[src/rtl/request_unit_if.sv]
// Purpose: bundles control-unit requests, cache handshakes and unit outputs of request_unit.
// Latency: none, wires only.
// Backpressure: ihit/dhit from the caches are the only stall sources carried here.
interface request_unit_if #(
    parameter int CNT_W = 32
);
    logic             cu_dREN;
    logic             cu_dWEN;
    logic             cu_datomic;
    logic             cu_halt;
    logic [31:0]      cu_dmemaddr;
    logic [31:0]      cu_dmemstore;
    logic             ihit;
    logic             dhit;
    logic             iREN;
    logic             dREN;
    logic             dWEN;
    logic             datomic;
    logic [31:0]      dmemaddr;
    logic [31:0]      dmemstore;
    logic             pc_en;
    logic             commit;
    logic             halt;
    logic [CNT_W-1:0] instr_cnt;
    logic [CNT_W-1:0] stall_cnt;

    // Driver side: control unit and caches feeding the request unit.
    modport master (
        output cu_dREN, cu_dWEN, cu_datomic, cu_halt, cu_dmemaddr, cu_dmemstore, ihit, dhit,
        input  iREN, dREN, dWEN, datomic, dmemaddr, dmemstore, pc_en, commit, halt,
               instr_cnt, stall_cnt
    );

    // Request unit side.
    modport slave (
        input  cu_dREN, cu_dWEN, cu_datomic, cu_halt, cu_dmemaddr, cu_dmemstore, ihit, dhit,
        output iREN, dREN, dWEN, datomic, dmemaddr, dmemstore, pc_en, commit, halt,
               instr_cnt, stall_cnt
    );
endinterface

[src/rtl/request_unit.sv]
// Purpose: sequences one fetch and at most one data access per instruction; emits pc_en/commit strobes.
// Latency: non-memory instruction commits in its ihit cycle; memory instruction commits in its dhit cycle.
// Backpressure: waits in FETCH for ihit and in DATA for dhit; HALTED is left only through nRST.
module request_unit #(
    parameter int CNT_W = 32
) (
    input  logic          CLK,
    input  logic          nRST,
    request_unit_if.slave bus
);
    typedef enum logic [1:0] {
        FETCH  = 2'd0,
        DATA   = 2'd1,
        HALTED = 2'd2
    } state_t;

    state_t           r_state;
    state_t           w_next;
    logic             r_dren;
    logic             r_dwen;
    logic             r_datomic;
    logic [31:0]      r_addr;
    logic [31:0]      r_store;
    logic [CNT_W-1:0] r_instr_cnt;
    logic [CNT_W-1:0] r_stall_cnt;
    logic             w_latch;
    logic             w_clear;
    logic             w_commit;
    logic             w_stall;

    // State register.
    always_ff @(posedge CLK or negedge nRST) begin
        if (!nRST) r_state <= FETCH;
        else       r_state <= w_next;
    end

    // Next state and strobes; ihit only matters in FETCH, dhit only in DATA, halt wins over a data request.
    always_comb begin
        w_next   = r_state;
        w_latch  = 1'b0;
        w_clear  = 1'b0;
        w_commit = 1'b0;
        w_stall  = 1'b0;
        case (r_state)
            FETCH: begin
                if (bus.ihit) begin
                    if (bus.cu_halt) begin
                        w_next = HALTED;
                    end else if (bus.cu_dREN || bus.cu_dWEN) begin
                        w_latch = 1'b1;
                        w_next  = DATA;
                    end else begin
                        w_commit = 1'b1;
                    end
                end
            end
            DATA: begin
                if (bus.dhit) begin
                    w_commit = 1'b1;
                    w_clear  = 1'b1;
                    w_next   = FETCH;
                end else begin
                    w_stall = 1'b1;
                end
            end
            HALTED:  w_next = HALTED;
            default: w_next = FETCH;
        endcase
    end

    // Capture the data request at the fetch edge so later control-unit changes cannot disturb the access.
    always_ff @(posedge CLK or negedge nRST) begin
        if (!nRST) begin
            r_dren    <= 1'b0;
            r_dwen    <= 1'b0;
            r_datomic <= 1'b0;
            r_addr    <= '0;
            r_store   <= '0;
        end else if (w_latch) begin
            r_dren    <= bus.cu_dREN;
            r_dwen    <= bus.cu_dWEN;
            r_datomic <= bus.cu_datomic;
            r_addr    <= bus.cu_dmemaddr;
            r_store   <= bus.cu_dmemstore;
        end else if (w_clear) begin
            r_dren    <= 1'b0;
            r_dwen    <= 1'b0;
            r_datomic <= 1'b0;
        end
    end

    // Performance counters, free-running with natural wrap.
    always_ff @(posedge CLK or negedge nRST) begin
        if (!nRST) begin
            r_instr_cnt <= '0;
            r_stall_cnt <= '0;
        end else begin
            if (w_commit) r_instr_cnt <= r_instr_cnt + 1'b1;
            if (w_stall)  r_stall_cnt <= r_stall_cnt + 1'b1;
        end
    end

    // Strobes are masked by nRST so nothing fires while reset is held.
    assign bus.iREN      = nRST && (r_state == FETCH);
    assign bus.dREN      = (r_state == DATA) && r_dren;
    assign bus.dWEN      = (r_state == DATA) && r_dwen;
    assign bus.datomic   = (r_state == DATA) && r_datomic;
    assign bus.dmemaddr  = r_addr;
    assign bus.dmemstore = r_store;
    assign bus.pc_en     = nRST && w_commit;
    assign bus.commit    = nRST && w_commit;
    assign bus.halt      = (r_state == HALTED);
    assign bus.instr_cnt = r_instr_cnt;
    assign bus.stall_cnt = r_stall_cnt;
endmodule

[src/flat_wrapper.sv]
// flat-port wrapper written by rule: the top's interface ports become plain ports
module request_unit_flat 
#(
    parameter int CNT_W = 32
)
  (CLK, nRST, bus_cu_dREN, bus_cu_dWEN, bus_cu_datomic, bus_cu_halt, bus_cu_dmemaddr, bus_cu_dmemstore, bus_ihit, bus_dhit, bus_iREN, bus_dREN, bus_dWEN, bus_datomic, bus_dmemaddr, bus_dmemstore, bus_pc_en, bus_commit, bus_halt, bus_instr_cnt, bus_stall_cnt);
  request_unit_if #(.CNT_W(CNT_W)) bus_i ();
  input  logic CLK;
  input  logic nRST;
  input wire logic [$bits(bus_i.cu_dREN)-1:0] bus_cu_dREN;
  input wire logic [$bits(bus_i.cu_dWEN)-1:0] bus_cu_dWEN;
  input wire logic [$bits(bus_i.cu_datomic)-1:0] bus_cu_datomic;
  input wire logic [$bits(bus_i.cu_halt)-1:0] bus_cu_halt;
  input wire logic [$bits(bus_i.cu_dmemaddr)-1:0] bus_cu_dmemaddr;
  input wire logic [$bits(bus_i.cu_dmemstore)-1:0] bus_cu_dmemstore;
  input wire logic [$bits(bus_i.ihit)-1:0] bus_ihit;
  input wire logic [$bits(bus_i.dhit)-1:0] bus_dhit;
  output wire logic [$bits(bus_i.iREN)-1:0] bus_iREN;
  output wire logic [$bits(bus_i.dREN)-1:0] bus_dREN;
  output wire logic [$bits(bus_i.dWEN)-1:0] bus_dWEN;
  output wire logic [$bits(bus_i.datomic)-1:0] bus_datomic;
  output wire logic [$bits(bus_i.dmemaddr)-1:0] bus_dmemaddr;
  output wire logic [$bits(bus_i.dmemstore)-1:0] bus_dmemstore;
  output wire logic [$bits(bus_i.pc_en)-1:0] bus_pc_en;
  output wire logic [$bits(bus_i.commit)-1:0] bus_commit;
  output wire logic [$bits(bus_i.halt)-1:0] bus_halt;
  output wire logic [$bits(bus_i.instr_cnt)-1:0] bus_instr_cnt;
  output wire logic [$bits(bus_i.stall_cnt)-1:0] bus_stall_cnt;
  assign bus_i.cu_dREN = bus_cu_dREN;
  assign bus_i.cu_dWEN = bus_cu_dWEN;
  assign bus_i.cu_datomic = bus_cu_datomic;
  assign bus_i.cu_halt = bus_cu_halt;
  assign bus_i.cu_dmemaddr = bus_cu_dmemaddr;
  assign bus_i.cu_dmemstore = bus_cu_dmemstore;
  assign bus_i.ihit = bus_ihit;
  assign bus_i.dhit = bus_dhit;
  assign bus_iREN = bus_i.iREN;
  assign bus_dREN = bus_i.dREN;
  assign bus_dWEN = bus_i.dWEN;
  assign bus_datomic = bus_i.datomic;
  assign bus_dmemaddr = bus_i.dmemaddr;
  assign bus_dmemstore = bus_i.dmemstore;
  assign bus_pc_en = bus_i.pc_en;
  assign bus_commit = bus_i.commit;
  assign bus_halt = bus_i.halt;
  assign bus_instr_cnt = bus_i.instr_cnt;
  assign bus_stall_cnt = bus_i.stall_cnt;
  request_unit #(.CNT_W(CNT_W)) u_core (.CLK(CLK), .nRST(nRST), .bus(bus_i));
endmodule
[config.mk]
export PLATFORM = asap7
export DESIGN_NAME = request_unit_flat
export DESIGN_NICKNAME = d
export VERILOG_FILES = /design/src/rtl/request_unit_if.sv /design/src/rtl/request_unit.sv /design/src/flat_wrapper.sv
export SDC_FILE = /design/constraint.sdc
export NUM_CORES = 1
export LEC_CHECK = 0
export BUFFER_PORTS_ARGS = -buffer_cell BUFx3_ASAP7_75t_R
export CAP_MARGIN = 20
export CORE_MARGIN = 1.5
export CORE_UTILIZATION = 35
export CORNER = BC
export DETAILED_ROUTE_END_ITERATION = 6
export PLACE_DENSITY = 0.55
export SYNTH_ARGS = -nofsm -noshare
export SYNTH_HDL_FRONTEND = slang
export SYNTH_SLANG_ARGS = --single-unit
[constraint.sdc]
# times in ps, capacitances in fF
create_clock -name CLK -period 270 [get_ports CLK]
set_clock_uncertainty 20 [all_clocks]
set_input_delay 54 -clock CLK [delete_from_list [all_inputs] [get_ports CLK]]
set_output_delay 54 -clock CLK [all_outputs]
set_load 2 [all_outputs]
# After elaboration in Yosys (flattened, before gate mapping)
# Cells that the tools add are included.
# classes
multipliers,0
n_div,0
eq_ne,5
muxes,21
n_reduce_logical,9
magnitude_cmp,0
n_addsub,2
bitwise_logic,0
shifts,0
# ops
op,count
$add 32x1->32 const B,2
$mux 1,15
$mux 2,4
$pmux 2 s3,1
$logic_and 1x1->1,5
$ne 2x2->1 const B,2
$ne 3x2->1 const B,1
$reduce_and 3->1,1
$eq 2x1->1 const B,1
$eq 2x2->1 const B,1
$logic_not 2->1,1
$pmux 1 s2,1
$reduce_bool 2->1,1
$logic_or 1x1->1,1
# totals
latch_bits,0
mem_count,0
ramBits,0
input_bits,72
output_inout_bits,135
regBits,133
mem_bits_ro,0
word_cells,45

# Logic depth before layout (Yosys ltp)
# Gate-level depths: netlist of the first run.
# depth
ltp_word,6
ltp_mapped,7
mapped_depth_nobuf,5

# Least setup slack after synthesis of the first run
# No wires, ideal clock.
# synth_path
kind,input port to output port
startpoint,input port bus_cu_dWEN
endpoint,output port bus_pc_en
stages,5
arrival_time_ps,172.6
path_buffers,1
setup_slack_ps,23.4
path_cell_list,OR2x2 OR5x1 NAND2x1 AND2x2 BUFx2
# synth_between
elab_chain_cells,6
# synth_rtl
element,line_no,rtl
start: declaration,flat_wrapper.sv:11,input wire logic [$bits(bus_i.cu_dWEN)-1:0] bus_cu_dWEN;
$logic_or 1x1->1,request_unit.sv:49,end else if (bus.cu_dREN || bus.cu_dWEN) begin
$mux 1,request_unit.sv:49,
$mux 1,request_unit.sv:47,if (bus.cu_halt) begin
$mux 1,request_unit.sv:46,if (bus.ihit) begin
$pmux 1 s2,request_unit.sv:44,case (r_state)
$logic_and 1x1->1,-,
end: declaration,flat_wrapper.sv:24,output wire logic [$bits(bus_i.pc_en)-1:0] bus_pc_en;
# Every way passes these cells.

# Worst setup path after layout of the first run
# layout_path
startpoint,register u_core.r_state[1]
endpoint,output port bus_commit
# layout_between
elab_chain_cells,3
elab_cells_between_ends,4
classes_between,1 x eq/ne; 1 x mux; 2 x reduce/logical
# layout_rtl
element,line_no,rtl
start: declaration,request_unit.sv:17,state_t r_state;
start signal: assignment,request_unit.sv:34,else r_state <= w_next;
$eq 2x1->1 / $logic_not 2->1 (equally long branches),request_unit.sv:44,
$pmux 1 s2 *,request_unit.sv:44,
$logic_and 1x1->1 *,request_unit.sv:111,assign bus.commit = nRST && w_commit;
end: declaration,flat_wrapper.sv:25,output wire logic [$bits(bus_i.commit)-1:0] bus_commit;
# Mark *: on every way between the ends. The rest lies on a longest branch, timed or not.

==> metrics, run 1 <==
Sink Count 133; Compound-Gate Fraction of Synth Area 7.41%; fmax 3590 MHz; simple-gate share of the synthesized area 19.5%; total global routing overflow 0; Max FO, Critical Path 6; WL M2 947 um; Adder-Cell Fraction of Synth Area 0%; total track usage 7.94%; sequential share of the synthesized area 54.0%; DR iter-0 viols 192; arrival time worst endpoint 205 ps; Syn Area/Cell 0.148 um^2; CP endpoint kind output port; largest family of logic cells by synthesized area simple AND/OR/NAND/NOR gates; Slew HR 54.2%; vias in the first global route 7,022; XOR/XNOR share of the synthesized area 10.4%; Total Power 2.86 mW; ANT nets after route 0; CTS tree built; final net count 1,148; Hold Path Class in -> reg; dpl hpwl 1810 um; Final Hold Vio Count 0; drt via density 6.29; final worst-path cycle share 103%; violated checks negative setup slack; CTS max path bufs 2; max cap viols 0; core area 264 um^2; critical path class reg -> out; Layout area overhead 42.8%; maximum vdd drop 8.64 mV; CTS root buffer BUFx4; Setup crit start kind flop; largest net degree at the start of global routing 67; Die Width 19.3 um; first-pass GRT wire length 3760 um; M3 wire len 1180 um; via count 7,606; routed len/inst 2.04 um; drt pass-1 iters 4; # rows 60; routed wire length 2470 um; static leakage 70.7 nW; fillers 1,452; worst skew pair latency 62 ps; Place WS 10.5 ps; minimum clock period 279 ps; M4 wire length 210 um; full die area 374 um^2; initial core utilization 35.4%; Mapped Area 93.4 um^2; outcome finished, violations left; pwr/cell area 21,400 mW/mm^2; Clock H-tree levels 4; RSZ-0062 raised after global routing yes; CTS buffer count 17; min setup slack post-route -8.90 ps; Post-Syn Instances 631; final setup vio count 2; Cell variety after synth 24; pin slew with the least headroom to its limit 147 ps; share of cells above drive strength 1 40.1%; # port buffers 206; Final Max Slew Viols 0; Worst Path Required 196 ps; FF+latch count, synth 133; antenna cells 0; io pins 207; DRC Markers 0; GP Congestion 0.539; Die Ht 19.3 um; Clk pin slew, worst setup/hold paths 13 ps; Yosys warning total 1
where the power goes:
group | switching, mW | internal (mW) | total [mW] | leakage [nW]
clock | 0.340 | 0.459 | 0.799 | 4.78
sequential | 0.105 | 0.935 | 1.04 | 15.4
combinational | 0.484 | 0.534 | 1.02 | 50.6
total | 0.929 | 1.93 | 2.86 | 70.7
layout by cell type, fill, tap and decap left out, types with 18 or more instances in the layout:
master | netlist | final
XNOR2x2 | 54 | 54
BUFx2 | 27 | 85
DFFASRHQNx1 | 133 | 133
BUFx3 | 1 | 232
OR5x1 | 19 | 18
INVx1 | 139 | 137
OR4x1 | 32 | 32
TIEHIx1 | 1 | 133
OR3x1 | 21 | 20
AND3x1 | 73 | 73
AO21x1 | 67 | 67
critical path, cell delays in order, from the launching register on:
cell	delay, ps
DFFASRHQNx1	45
INVx2	7
OR5x2	46
NAND2x1	14
AND2x2	17
BUFx3	14
flip-flops by register name (all words and copies together), names as in the netlist:
name and flops:
u_core.r_dwen 1, u_core.r_dren 1, u_core.r_datomic 1, u_core.bus.instr_cnt 32, u_core.bus.dmemstore 32, u_core.r_state 2
u_core.bus.stall_cnt 32, u_core.bus.dmemaddr 32
routing by layer:
layer | share of wire [%] | track usage [%] | vias to the layer above
M7 | 0 | 0 | -
M6 | 0 | 0 | 0
M5 | 5.3 | 2.57 | 0
M4 | 8.5 | 2.87 | 136
M3 | 48 | 15.5 | 451
M2 | 38 | 18.1 | 4218
M1 | - | - | 2801
cell families after synthesis:
logic type,Yosys count
simple gates,194
buf+inv,167
flops,133
compound gates,76
xor+xnor,60
other cells,1
stage by stage:
stage / area (um^2) / instances / hold slack [ps] / utilization (%) / setup TNS, ps
final: 133 / 1209 / 3.28 / 50.5 / -17.7
after detailed placement: 121 / 1085 / 25.9 / 45.8 / 0
after floorplan: 99.2 / 763 / 17.1 / - / 0
after global routing: 133 / 1209 / 0.0900 / 50.5 / -38.8
after global placement: 121 / 1085 / 26.1 / 45.8 / 0
after CTS: 132 / 1193 / 0.882 / 50.0 / -35.8
repair_timing:
action | in CTS | in global routing
setup buffers | 2 | 5
gates resized for setup | 4 | 0
hold endpoints to repair | 70 | 17
endpoints found under the setup margin | 2 | 2
pin swaps | 3 | 3
gates cloned | 0 | 0
hold buffers | 74 | 11
Yosys cell counts:
library cell / n / share of area (%)
OR3x1: 21 / 2.0
NAND2x1: 5 / 0.47
BUFx3: 1 / 0.094
BUFx2: 27 / 2.1
AO32x1: 2 / 0.25
OAI21x1: 3 / 0.37
XNOR2x1: 6 / 1.1
AND5x1: 2 / 0.25
TIEHIx1: 1 / 0.047
XNOR2x2: 54 / 9.3
AOI211x1: 1 / 0.19
OR2x2: 5 / 0.47
DFFASRHQNx1: 133 / 54
INVx1: 139 / 6.5
OA21x2: 1 / 0.11
AO21x1: 67 / 6.3
OR5x1: 19 / 2.4
NOR2x1: 17 / 1.6
AND3x1: 73 / 6.8
AO21x2: 2 / 0.22
OR3x2: 5 / 0.55
OR4x1: 32 / 3.5
AND2x2: 10 / 0.94
AND4x1: 5 / 0.55
final timing paths:
kind	from	end	slack, ps	cells past startpoint
setup / recovery	u_core.r_state[1]	bus_commit	-9	5
hold / removal	bus_cu_dmemaddr[6]	u_core.bus.dmemaddr[6]	3	4
setup reg to reg	u_core.bus.stall_cnt[6]	u_core.bus.stall_cnt[29]	24	5
hold reg to reg	u_core.bus.instr_cnt[29]	u_core.bus.instr_cnt[29]	26	2
max in group asynchronous	nRST	u_core.bus.stall_cnt[10]	175	3
min in group asynchronous	nRST	u_core.bus.dmemstore[23]	7	2
final cells by class:
type / count / area (um^2) / share of cell area (%)
tap: 120 / 3.50 / 2.62
clock inverter: 11 / 1.25 / 0.940
clock buffer: 21 / 4.18 / 3.14
tie: 133 / 5.82 / 4.36
multi-input combinational: 330 / 34.9 / 26.2
sequential: 133 / 50.4 / 37.8
inverter: 139 / 6.11 / 4.58
timing repair buffer: 322 / 27.2 / 20.4
Power figures use the tool's default switching activity.
==> run 2, diff against run 1 <==
--- a/config.mk
+++ b/config.mk
@@ -5,13 +5,16 @@
 export SDC_FILE = /design/constraint.sdc
 export NUM_CORES = 1
 export LEC_CHECK = 0
+export ABC_AREA = 1
 export BUFFER_PORTS_ARGS = -buffer_cell BUFx3_ASAP7_75t_R
 export CAP_MARGIN = 20
+export CELL_PAD_IN_SITES_DETAIL_PLACEMENT = 1
+export CELL_PAD_IN_SITES_GLOBAL_PLACEMENT = 2
 export CORE_MARGIN = 1.5
 export CORE_UTILIZATION = 35
 export CORNER = BC
 export DETAILED_ROUTE_END_ITERATION = 6
-export PLACE_DENSITY = 0.55
+export PLACE_DENSITY = 0.78
 export SYNTH_ARGS = -nofsm -noshare
 export SYNTH_HDL_FRONTEND = slang
 export SYNTH_SLANG_ARGS = --single-unit
==> run 2 against run 1 <==
Against the previous run:
- the flow now finishes without violations
- die area up 11%
- sequential power down 7%
- total power up 1.2%
- utilization up 0.10 points
- non-clock buffer count up 45
- register-to-register slack worse by 3 ps
- sequential share of layout area down 4.0 points
- clock power up 6.8%
- wire length up 15%
- sequential cell count unchanged
- combinational power up 5%
- global-route usage up 0.49 points
==> metrics, run 2 <==
hold path endpoint u_core.bus.dmemaddr[0] (was u_core.bus.dmemaddr[6]); outcome finished, final reports clean (was finished, violations left); Total Power 2.89 mW (was 2.86 mW); antenna cells 0 (unchanged); # port buffers 206 (unchanged); routed len/inst 2.02 um (was 2.04 um); core area 295 um^2 (was 264 um^2); main flop type after synthesis DFFASRHQNx1 (unchanged); arrival time worst endpoint 189 ps (was 205 ps); R2R depth 8 (was 5); final setup vio count 0 (was 2); DP Cell Count 1,221 (was 1,085); Buf/Inv on CP 2 (unchanged); final worst-path cycle share 97.3% (was 103%); CTS root buffer BUFx4 (unchanged); DRC Markers 0 (unchanged); fin cells 1,403 (was 1,209); highest-delay cell along the critical path DFFASRHQNx1 (was OR5x2); Mapped Area 106 um^2 (was 93.4 um^2); min setup slack post-route 7.25 ps (was -8.90 ps); Compound-Gate Fraction of Synth Area 7.26% (was 7.41%); largest net degree at the start of global routing 71 (was 67); most common cell after layout, fill and taps aside BUFx3 (unchanged); Synth async-reset ratio 100% (unchanged); share of cells above drive strength 1 42.6% (was 40.1%); Adder-Cell Fraction of Synth Area 0% (unchanged); largest family of logic cells by synthesized area simple AND/OR/NAND/NOR gates (unchanged); pin slew with the least headroom to its limit 191 ps (was 147 ps); GP Congestion 0.539 (about the same); Clk pin slew, worst setup/hold paths 14 ps (was 13 ps); Crit Reg-Reg Endpoint u_core.r_dwen (was u_core.bus.stall_cnt[29]); sequential share of the synthesized area 47.6% (was 54.0%); total track usage 8.43% (was 7.94%); top cells by area, synth DFFASRHQNx1, NOR2x1, NAND2x1 (was DFFASRHQNx1, XNOR2x2, AND3x1); maximum vdd drop 7.77 mV (was 8.64 mV); io pins 207 (unchanged); Yosys warning total 1 (unchanged); FF+latch count, synth 133 (unchanged); drt via density 5.71 (was 6.29); max cap viols 0 (unchanged); Sink Count 133 (unchanged); CTS tree built (unchanged); total negative slack 0 ps (was -17.7 ps); total global routing overflow 0 (unchanged); fillers 2,166 (was 1,452); Syn Area/Cell 0.138 um^2 (was 0.148 um^2); cell taking the most area after synthesis DFFASRHQNx1 (unchanged); XOR/XNOR share of the synthesized area 8.23% (was 10.4%); hold path depth 4 (unchanged); Worst path top cell family by delay flip-flops (was simple AND/OR/NAND/NOR gates); DR iter-0 viols 126 (was 192); Final Hold Vio Count 0 (unchanged); Die Width 20.4 um (was 19.3 um); Slew HR 40.4% (was 54.2%); CTS buffer count 17 (unchanged); simple-gate share of the synthesized area 28.7% (was 19.5%); first-pass GRT wire length 4380 um (was 3760 um); Post-Syn Instances 767 (was 631); routed wire length 2830 um (was 2470 um); most common cell in the netlist INVx1 (unchanged); via count 8,010 (was 7,606); Worst path max stage delay 52 ps (was 46 ps); final net count 1,336 (was 1,148); fmax 3810 MHz (was 3590 MHz); worst skew pair latency 63 ps (was 62 ps); register-to-register setup slack 21 ps (was 24 ps); RSZ-0062 raised after global routing yes (unchanged); reg-to-reg startpoint u_core.r_state[1] (was u_core.bus.stall_cnt[6]); CTS max path bufs 2 (unchanged); critical path class reg -> out (unchanged); minimum clock period 263 ps (was 279 ps); vias in the first global route 8,000 (was 7,022); Die Ht 20.4 um (was 19.3 um); Max FO, Critical Path 2 (was 6); Final Max Slew Viols 0 (unchanged); Place WS 29.2 ps (was 10.5 ps); pwr/cell area 19,400 mW/mm^2 (was 21,400 mW/mm^2); top cells by count, synth INVx1, DFFASRHQNx1, NOR2x1 (was INVx1, DFFASRHQNx1, AND3x1); Cell variety after synth 30 (was 24); # rows 63 (was 60); CP endpoint kind output port (unchanged); Yosys top cell area share 47.6% (was 54.0%); Worst Path Required 196 ps (about the same); Clock H-tree levels 4 (unchanged); Hold Path Class in -> reg (unchanged); full die area 416 um^2 (was 374 um^2); initial core utilization 35.9% (was 35.4%); ANT nets after route 0 (unchanged); drt pass-1 iters 4 (unchanged); Layout area overhead 40.9% (was 42.8%); commonest non-fill, non-tap cells in the layout BUFx3, INVx1, BUFx2, DFFASRHQNx1, TIEHIx1 (was BUFx3, INVx1, DFFASRHQNx1, TIEHIx1, BUFx2); Setup crit start kind flop (unchanged); Min-Delay Startpoint bus_cu_dmemaddr[0] (was bus_cu_dmemaddr[6]); static leakage 84.3 nW (was 70.7 nW); crit path cell chain INVx5, NOR2x2, NAND2x2, OAI21x1, AND2x4, BUFx3 (was INVx2, OR5x2, NAND2x1, AND2x2, BUFx3); dpl hpwl 2060 um (was 1810 um)
## run 2: logic make-up after synthesis
| logic type | after synthesis |
|---|---|
| simple gates | 326 |
| buf+inv | 171 |
| compound gates | 82 |
| xor+xnor | 54 |
| other cells | 1 |
| flops | 133 |
## run 2: report_power, final
group	switching, mW	total [mW]	internal (mW)
clock network	0.326	0.853	0.527
registers	0.0783	0.969	0.891
logic	0.471	1.07	0.599
total	0.875	2.89	2.02
## run 2: cell type report
cell class | count | area [um^2] | area share, %
inverter | 150 | 6.68 | 4.47
sequential | 133 | 50.4 | 33.8
tie | 133 | 5.82 | 3.90
tap | 126 | 3.67 | 2.46
timing repair buffer | 367 | 30.2 | 20.2
clock buffer | 25 | 4.96 | 3.32
clock inverter | 7 | 0.656 | 0.440
multi-input combinational | 462 | 46.8 | 31.4
## run 2: worst max path at each step
stage | start | endpoint | slack [ps] | cells past startpoint
2_1_floorplan | u_core.r_state[1] | bus_pc_en | 22 | 8
3_3_place_gp | u_core.r_state[0] | u_core.bus.instr_cnt[16] | 31 | 7
3_5_place_dp | u_core.r_state[0] | u_core.bus.instr_cnt[10] | 29 | 7
4_1_cts | u_core.r_state[1] | bus_commit | 0.7 | 6
5_1_grt | u_core.r_state[1] | bus_pc_en | -2 | 6
6_report | u_core.r_state[1] | bus_pc_en | 7 | 6
## run 2: worst min-delay path: stages
cell	delay (ps)
BUFx2	11
BUFx3	11
BUFx2	12
AO21x1	14
## run 2: through the flow
step           hold WS, ps  cell area [um^2]  util, %
6_report              6.48               149     50.6
4_1_cts               3.58               149     50.5
2_1_floorplan         16.3               112        -
5_1_grt               2.93               149     50.6
3_3_place_gp          17.5               132     44.9
3_5_place_dp          17.8               132     44.9
## run 2: repair_timing
action,4_1_cts,5_1_grt
pin swaps,2,1
gates resized for setup,0,2
setup buffers,6,2
endpoints found under the hold margin,104,2
setup endpoints to repair,2,5
hold buffers,141,1
## run 2: routing by layer
layer | up-vias | share of wire [%] | wire length, um | track usage, %
M4 | 116 | 11 | 320 | 4.69
M2 | 4378 | 39 | 1100 | 18.2
M5 | 0 | 4.5 | 126 | 2.49
M7 | - | 0 | 0 | 0
M1 | 3119 | - | - | -
M3 | 397 | 45 | 1280 | 16.1
M6 | 0 | 0 | 0 | 0
==> run 3, diff against run 2 <==
==> constraint.sdc (replaced) <==
# times in ps, capacitances in fF
create_clock -name CLK -period 270 [get_ports CLK]
set_clock_uncertainty 20 [all_clocks]
set_input_delay 27 -clock CLK [delete_from_list [all_inputs] [get_ports CLK]]
set_output_delay 27 -clock CLK [all_outputs]
set_load 2 [all_outputs]
==> run 3 against run 2 <==
Against the previous run:
- the flow now finishes with violations (negative hold slack)
- wire length up 23%
- final area rose by 7.5%
- via count up 14%
- combinational power increased by 24%
- highest routed layer unchanged
==> metrics, run 3 (synthesized netlist as in run 2, its figures left out) <==
outcome finished, violations left (was finished, final reports clean); Clock H-tree levels 4 (unchanged); fillers 2,276 (was 2,166); routed wire length 3470 um (was 2830 um); # rows 63 (unchanged); Worst Path Required 223 ps (was 196 ps); final setup vio count 0 (unchanged); highest-delay cell along the critical path DFFASRHQNx1 (unchanged); sw frac 31.8% (was 30.2%); commonest non-fill, non-tap cells in the layout BUFx2, BUFx3, INVx1, DFFASRHQNx1, TIEHIx1 (was BUFx3, INVx1, BUFx2, DFFASRHQNx1, TIEHIx1); worst skew pair latency 66 ps (was 63 ps); # port buffers 206 (unchanged); Worst path max stage delay 55 ps (was 52 ps); maximum vdd drop 9.28 mV (was 7.77 mV); Gate power share 42.4% (was 37.0%); final worst-path cycle share 95.4% (was 97.3%); DRC Markers 0 (unchanged); minimum clock period 258 ps (was 263 ps); full die area 416 um^2 (unchanged); Max FO, Critical Path 3 (was 2); Flop pwr share 31.4% (was 33.5%); Die Ht 20.4 um (unchanged); GR peak layer M2 (unchanged); crit path cell chain INVx5, NOR2x2, NAND2x2, OAI21x1, AND2x2, BUFx3 (was INVx5, NOR2x2, NAND2x2, OAI21x1, AND2x4, BUFx3); Hold Path Class in -> async (was in -> reg); arrival time worst endpoint 211 ps (was 189 ps); critical path class reg -> out (unchanged); Final Hold Vio Count 9 (was 0); total track usage 9.51% (was 8.43%); Die Width 20.4 um (unchanged); Clk pin slew, worst setup/hold paths 14 ps (about the same); most common cell after layout, fill and taps aside BUFx2 (was BUFx3); core area 295 um^2 (unchanged); Slew HR 56.0% (was 40.4%); pin slew with the least headroom to its limit 141 ps (was 191 ps); fin cells 1,561 (was 1,403); final hold slack -3.67 ps (was 6.48 ps); GP Congestion 0.542 (was 0.539); Final Max Slew Viols 0 (unchanged); CTS root buffer BUFx4 (unchanged); dpl hpwl 2070 um (was 2060 um); Sink Count 133 (unchanged); M3 usage 19.0% (was 16.1%); first-pass GRT wire length 4890 um (was 4380 um); routed len/inst 2.22 um (was 2.02 um); via count 9,102 (was 8,010); initial core utilization 35.9% (unchanged); io pins 207 (unchanged); CTS tree built (unchanged); Layout area overhead 51.4% (was 40.9%); violated checks negative hold slack; CTS max path bufs 2 (unchanged); static leakage 90.6 nW (was 84.3 nW); CP endpoint kind output port (unchanged); DP Cell Count 1,222 (was 1,221); RSZ-0062 raised after global routing no (was yes); share of cells above drive strength 1 48.9% (was 42.6%); Total Power 3.13 mW (was 2.89 mW); drt pass-1 iters 4 (unchanged); pwr/cell area 19,500 mW/mm^2 (was 19,400 mW/mm^2); Setup crit start kind flop (unchanged); clock network power share 26.2% (was 29.5%); largest net degree at the start of global routing 68 (was 71); routing usage on M2 19.6% (was 18.2%); DR iter-0 viols 132 (was 126); Buf/Inv on CP 2 (unchanged); total global routing overflow 0 (unchanged); total net switching power 995 uW (was 875 uW); antenna cells 0 (unchanged); CTS buffer count 17 (unchanged); Worst path top cell family by delay flip-flops (unchanged); fmax 3880 MHz (was 3810 MHz); total negative slack 0 ps (unchanged); max cap viols 0 (unchanged); vias in the first global route 8,730 (was 8,000); Internal Dissipation 2.13 mW (was 2.02 mW); drt via density 5.83 (was 5.71); M4 Resource Use GR 5.04% (was 4.69%); final net count 1,494 (was 1,336); ANT nets after route 0 (unchanged)
## run 3: changes by cell type in the layout (fill, tap and decap cells not counted)
cell / change
INVx1: +1
INVx2: -1
INVx4: -1
AND2x2: +1
INVx3: +3
BUFx6f: +1
AND2x4: -1
BUFx12: -2
BUFx2: +161
BUFx3: -4
## run 3: tightest hold or removal path, cell delays in order
cell and delay, ps:
BUFx2 10, BUFx3 14, BUFx2 17, BUFx3 43
## run 3: worst paths after layout
check | endpoint | slack, ps | depth (start not counted) | startpoint
worst max-delay path | bus_commit | 12 | 6 | u_core.r_state[1]
worst min-delay path | u_core.bus.dmemaddr[25] | -4 | 4 | nRST
worst max register to register | u_core.bus.dmemaddr[25] | 19 | 8 | u_core.r_state[0]
worst min register to register | u_core.bus.instr_cnt[29] | 25 | 1 | u_core.bus.instr_cnt[29]
max in group asynchronous | u_core.bus.dmemstore[21] | 186 | 4 | nRST
min in group CLK | u_core.r_dren | 2 | 7 | bus_cu_dREN
## run 3: cell type report
type	instances	area, um^2	area share, %
timing repair buffer	525	41.7	26.0
multi-input combinational	462	46.8	29.2
sequential	133	50.4	31.4
tap	126	3.67	2.29
tie	133	5.82	3.63
clock inverter	9	0.787	0.491
clock buffer	23	4.49	2.80
inverter	150	6.66	4.16
## run 3: power groups by stage
stage / clock, mW / combinational (mW) / sequential, mW
5_1_grt: 0.856 / 1.38 / 0.988
6_report: 0.820 / 1.33 / 0.982
4_1_cts: 0.827 / 1.26 / 0.969
2_1_floorplan: 0 / 0.624 / 0.971
3_3_place_gp: 0 / 1.01 / 0.978
3_5_place_dp: 0 / 1.02 / 0.981
## run 3: stage by stage
stage	util, %	cell area, um^2	setup slack [ps]	hold slack [ps]
after floorplan	-	112	48.9	-9.90
after global placement	45.0	133	35.8	17.6
after detailed placement	45.0	133	33.3	17.9
after CTS	53.1	157	6.59	-12.6
after global routing	54.4	160	2.41	-1.92
final	54.4	160	12.4	-3.67
## run 3: timing repair
action,CTS,global route
setup buffers,4,1
pin swaps,0,1
setup endpoints to repair,2,2
resized for setup,3,0
cloned,0,0
hold buffers,252,51
hold endpoints to repair,211,46
## run 3: routing by layer
layer,vias to the layer above,wire (um)
M1,3434,-
M2,4968,1240
M3,565,1670
M4,135,391
M5,0,168
M6,0,0
M7,-,0
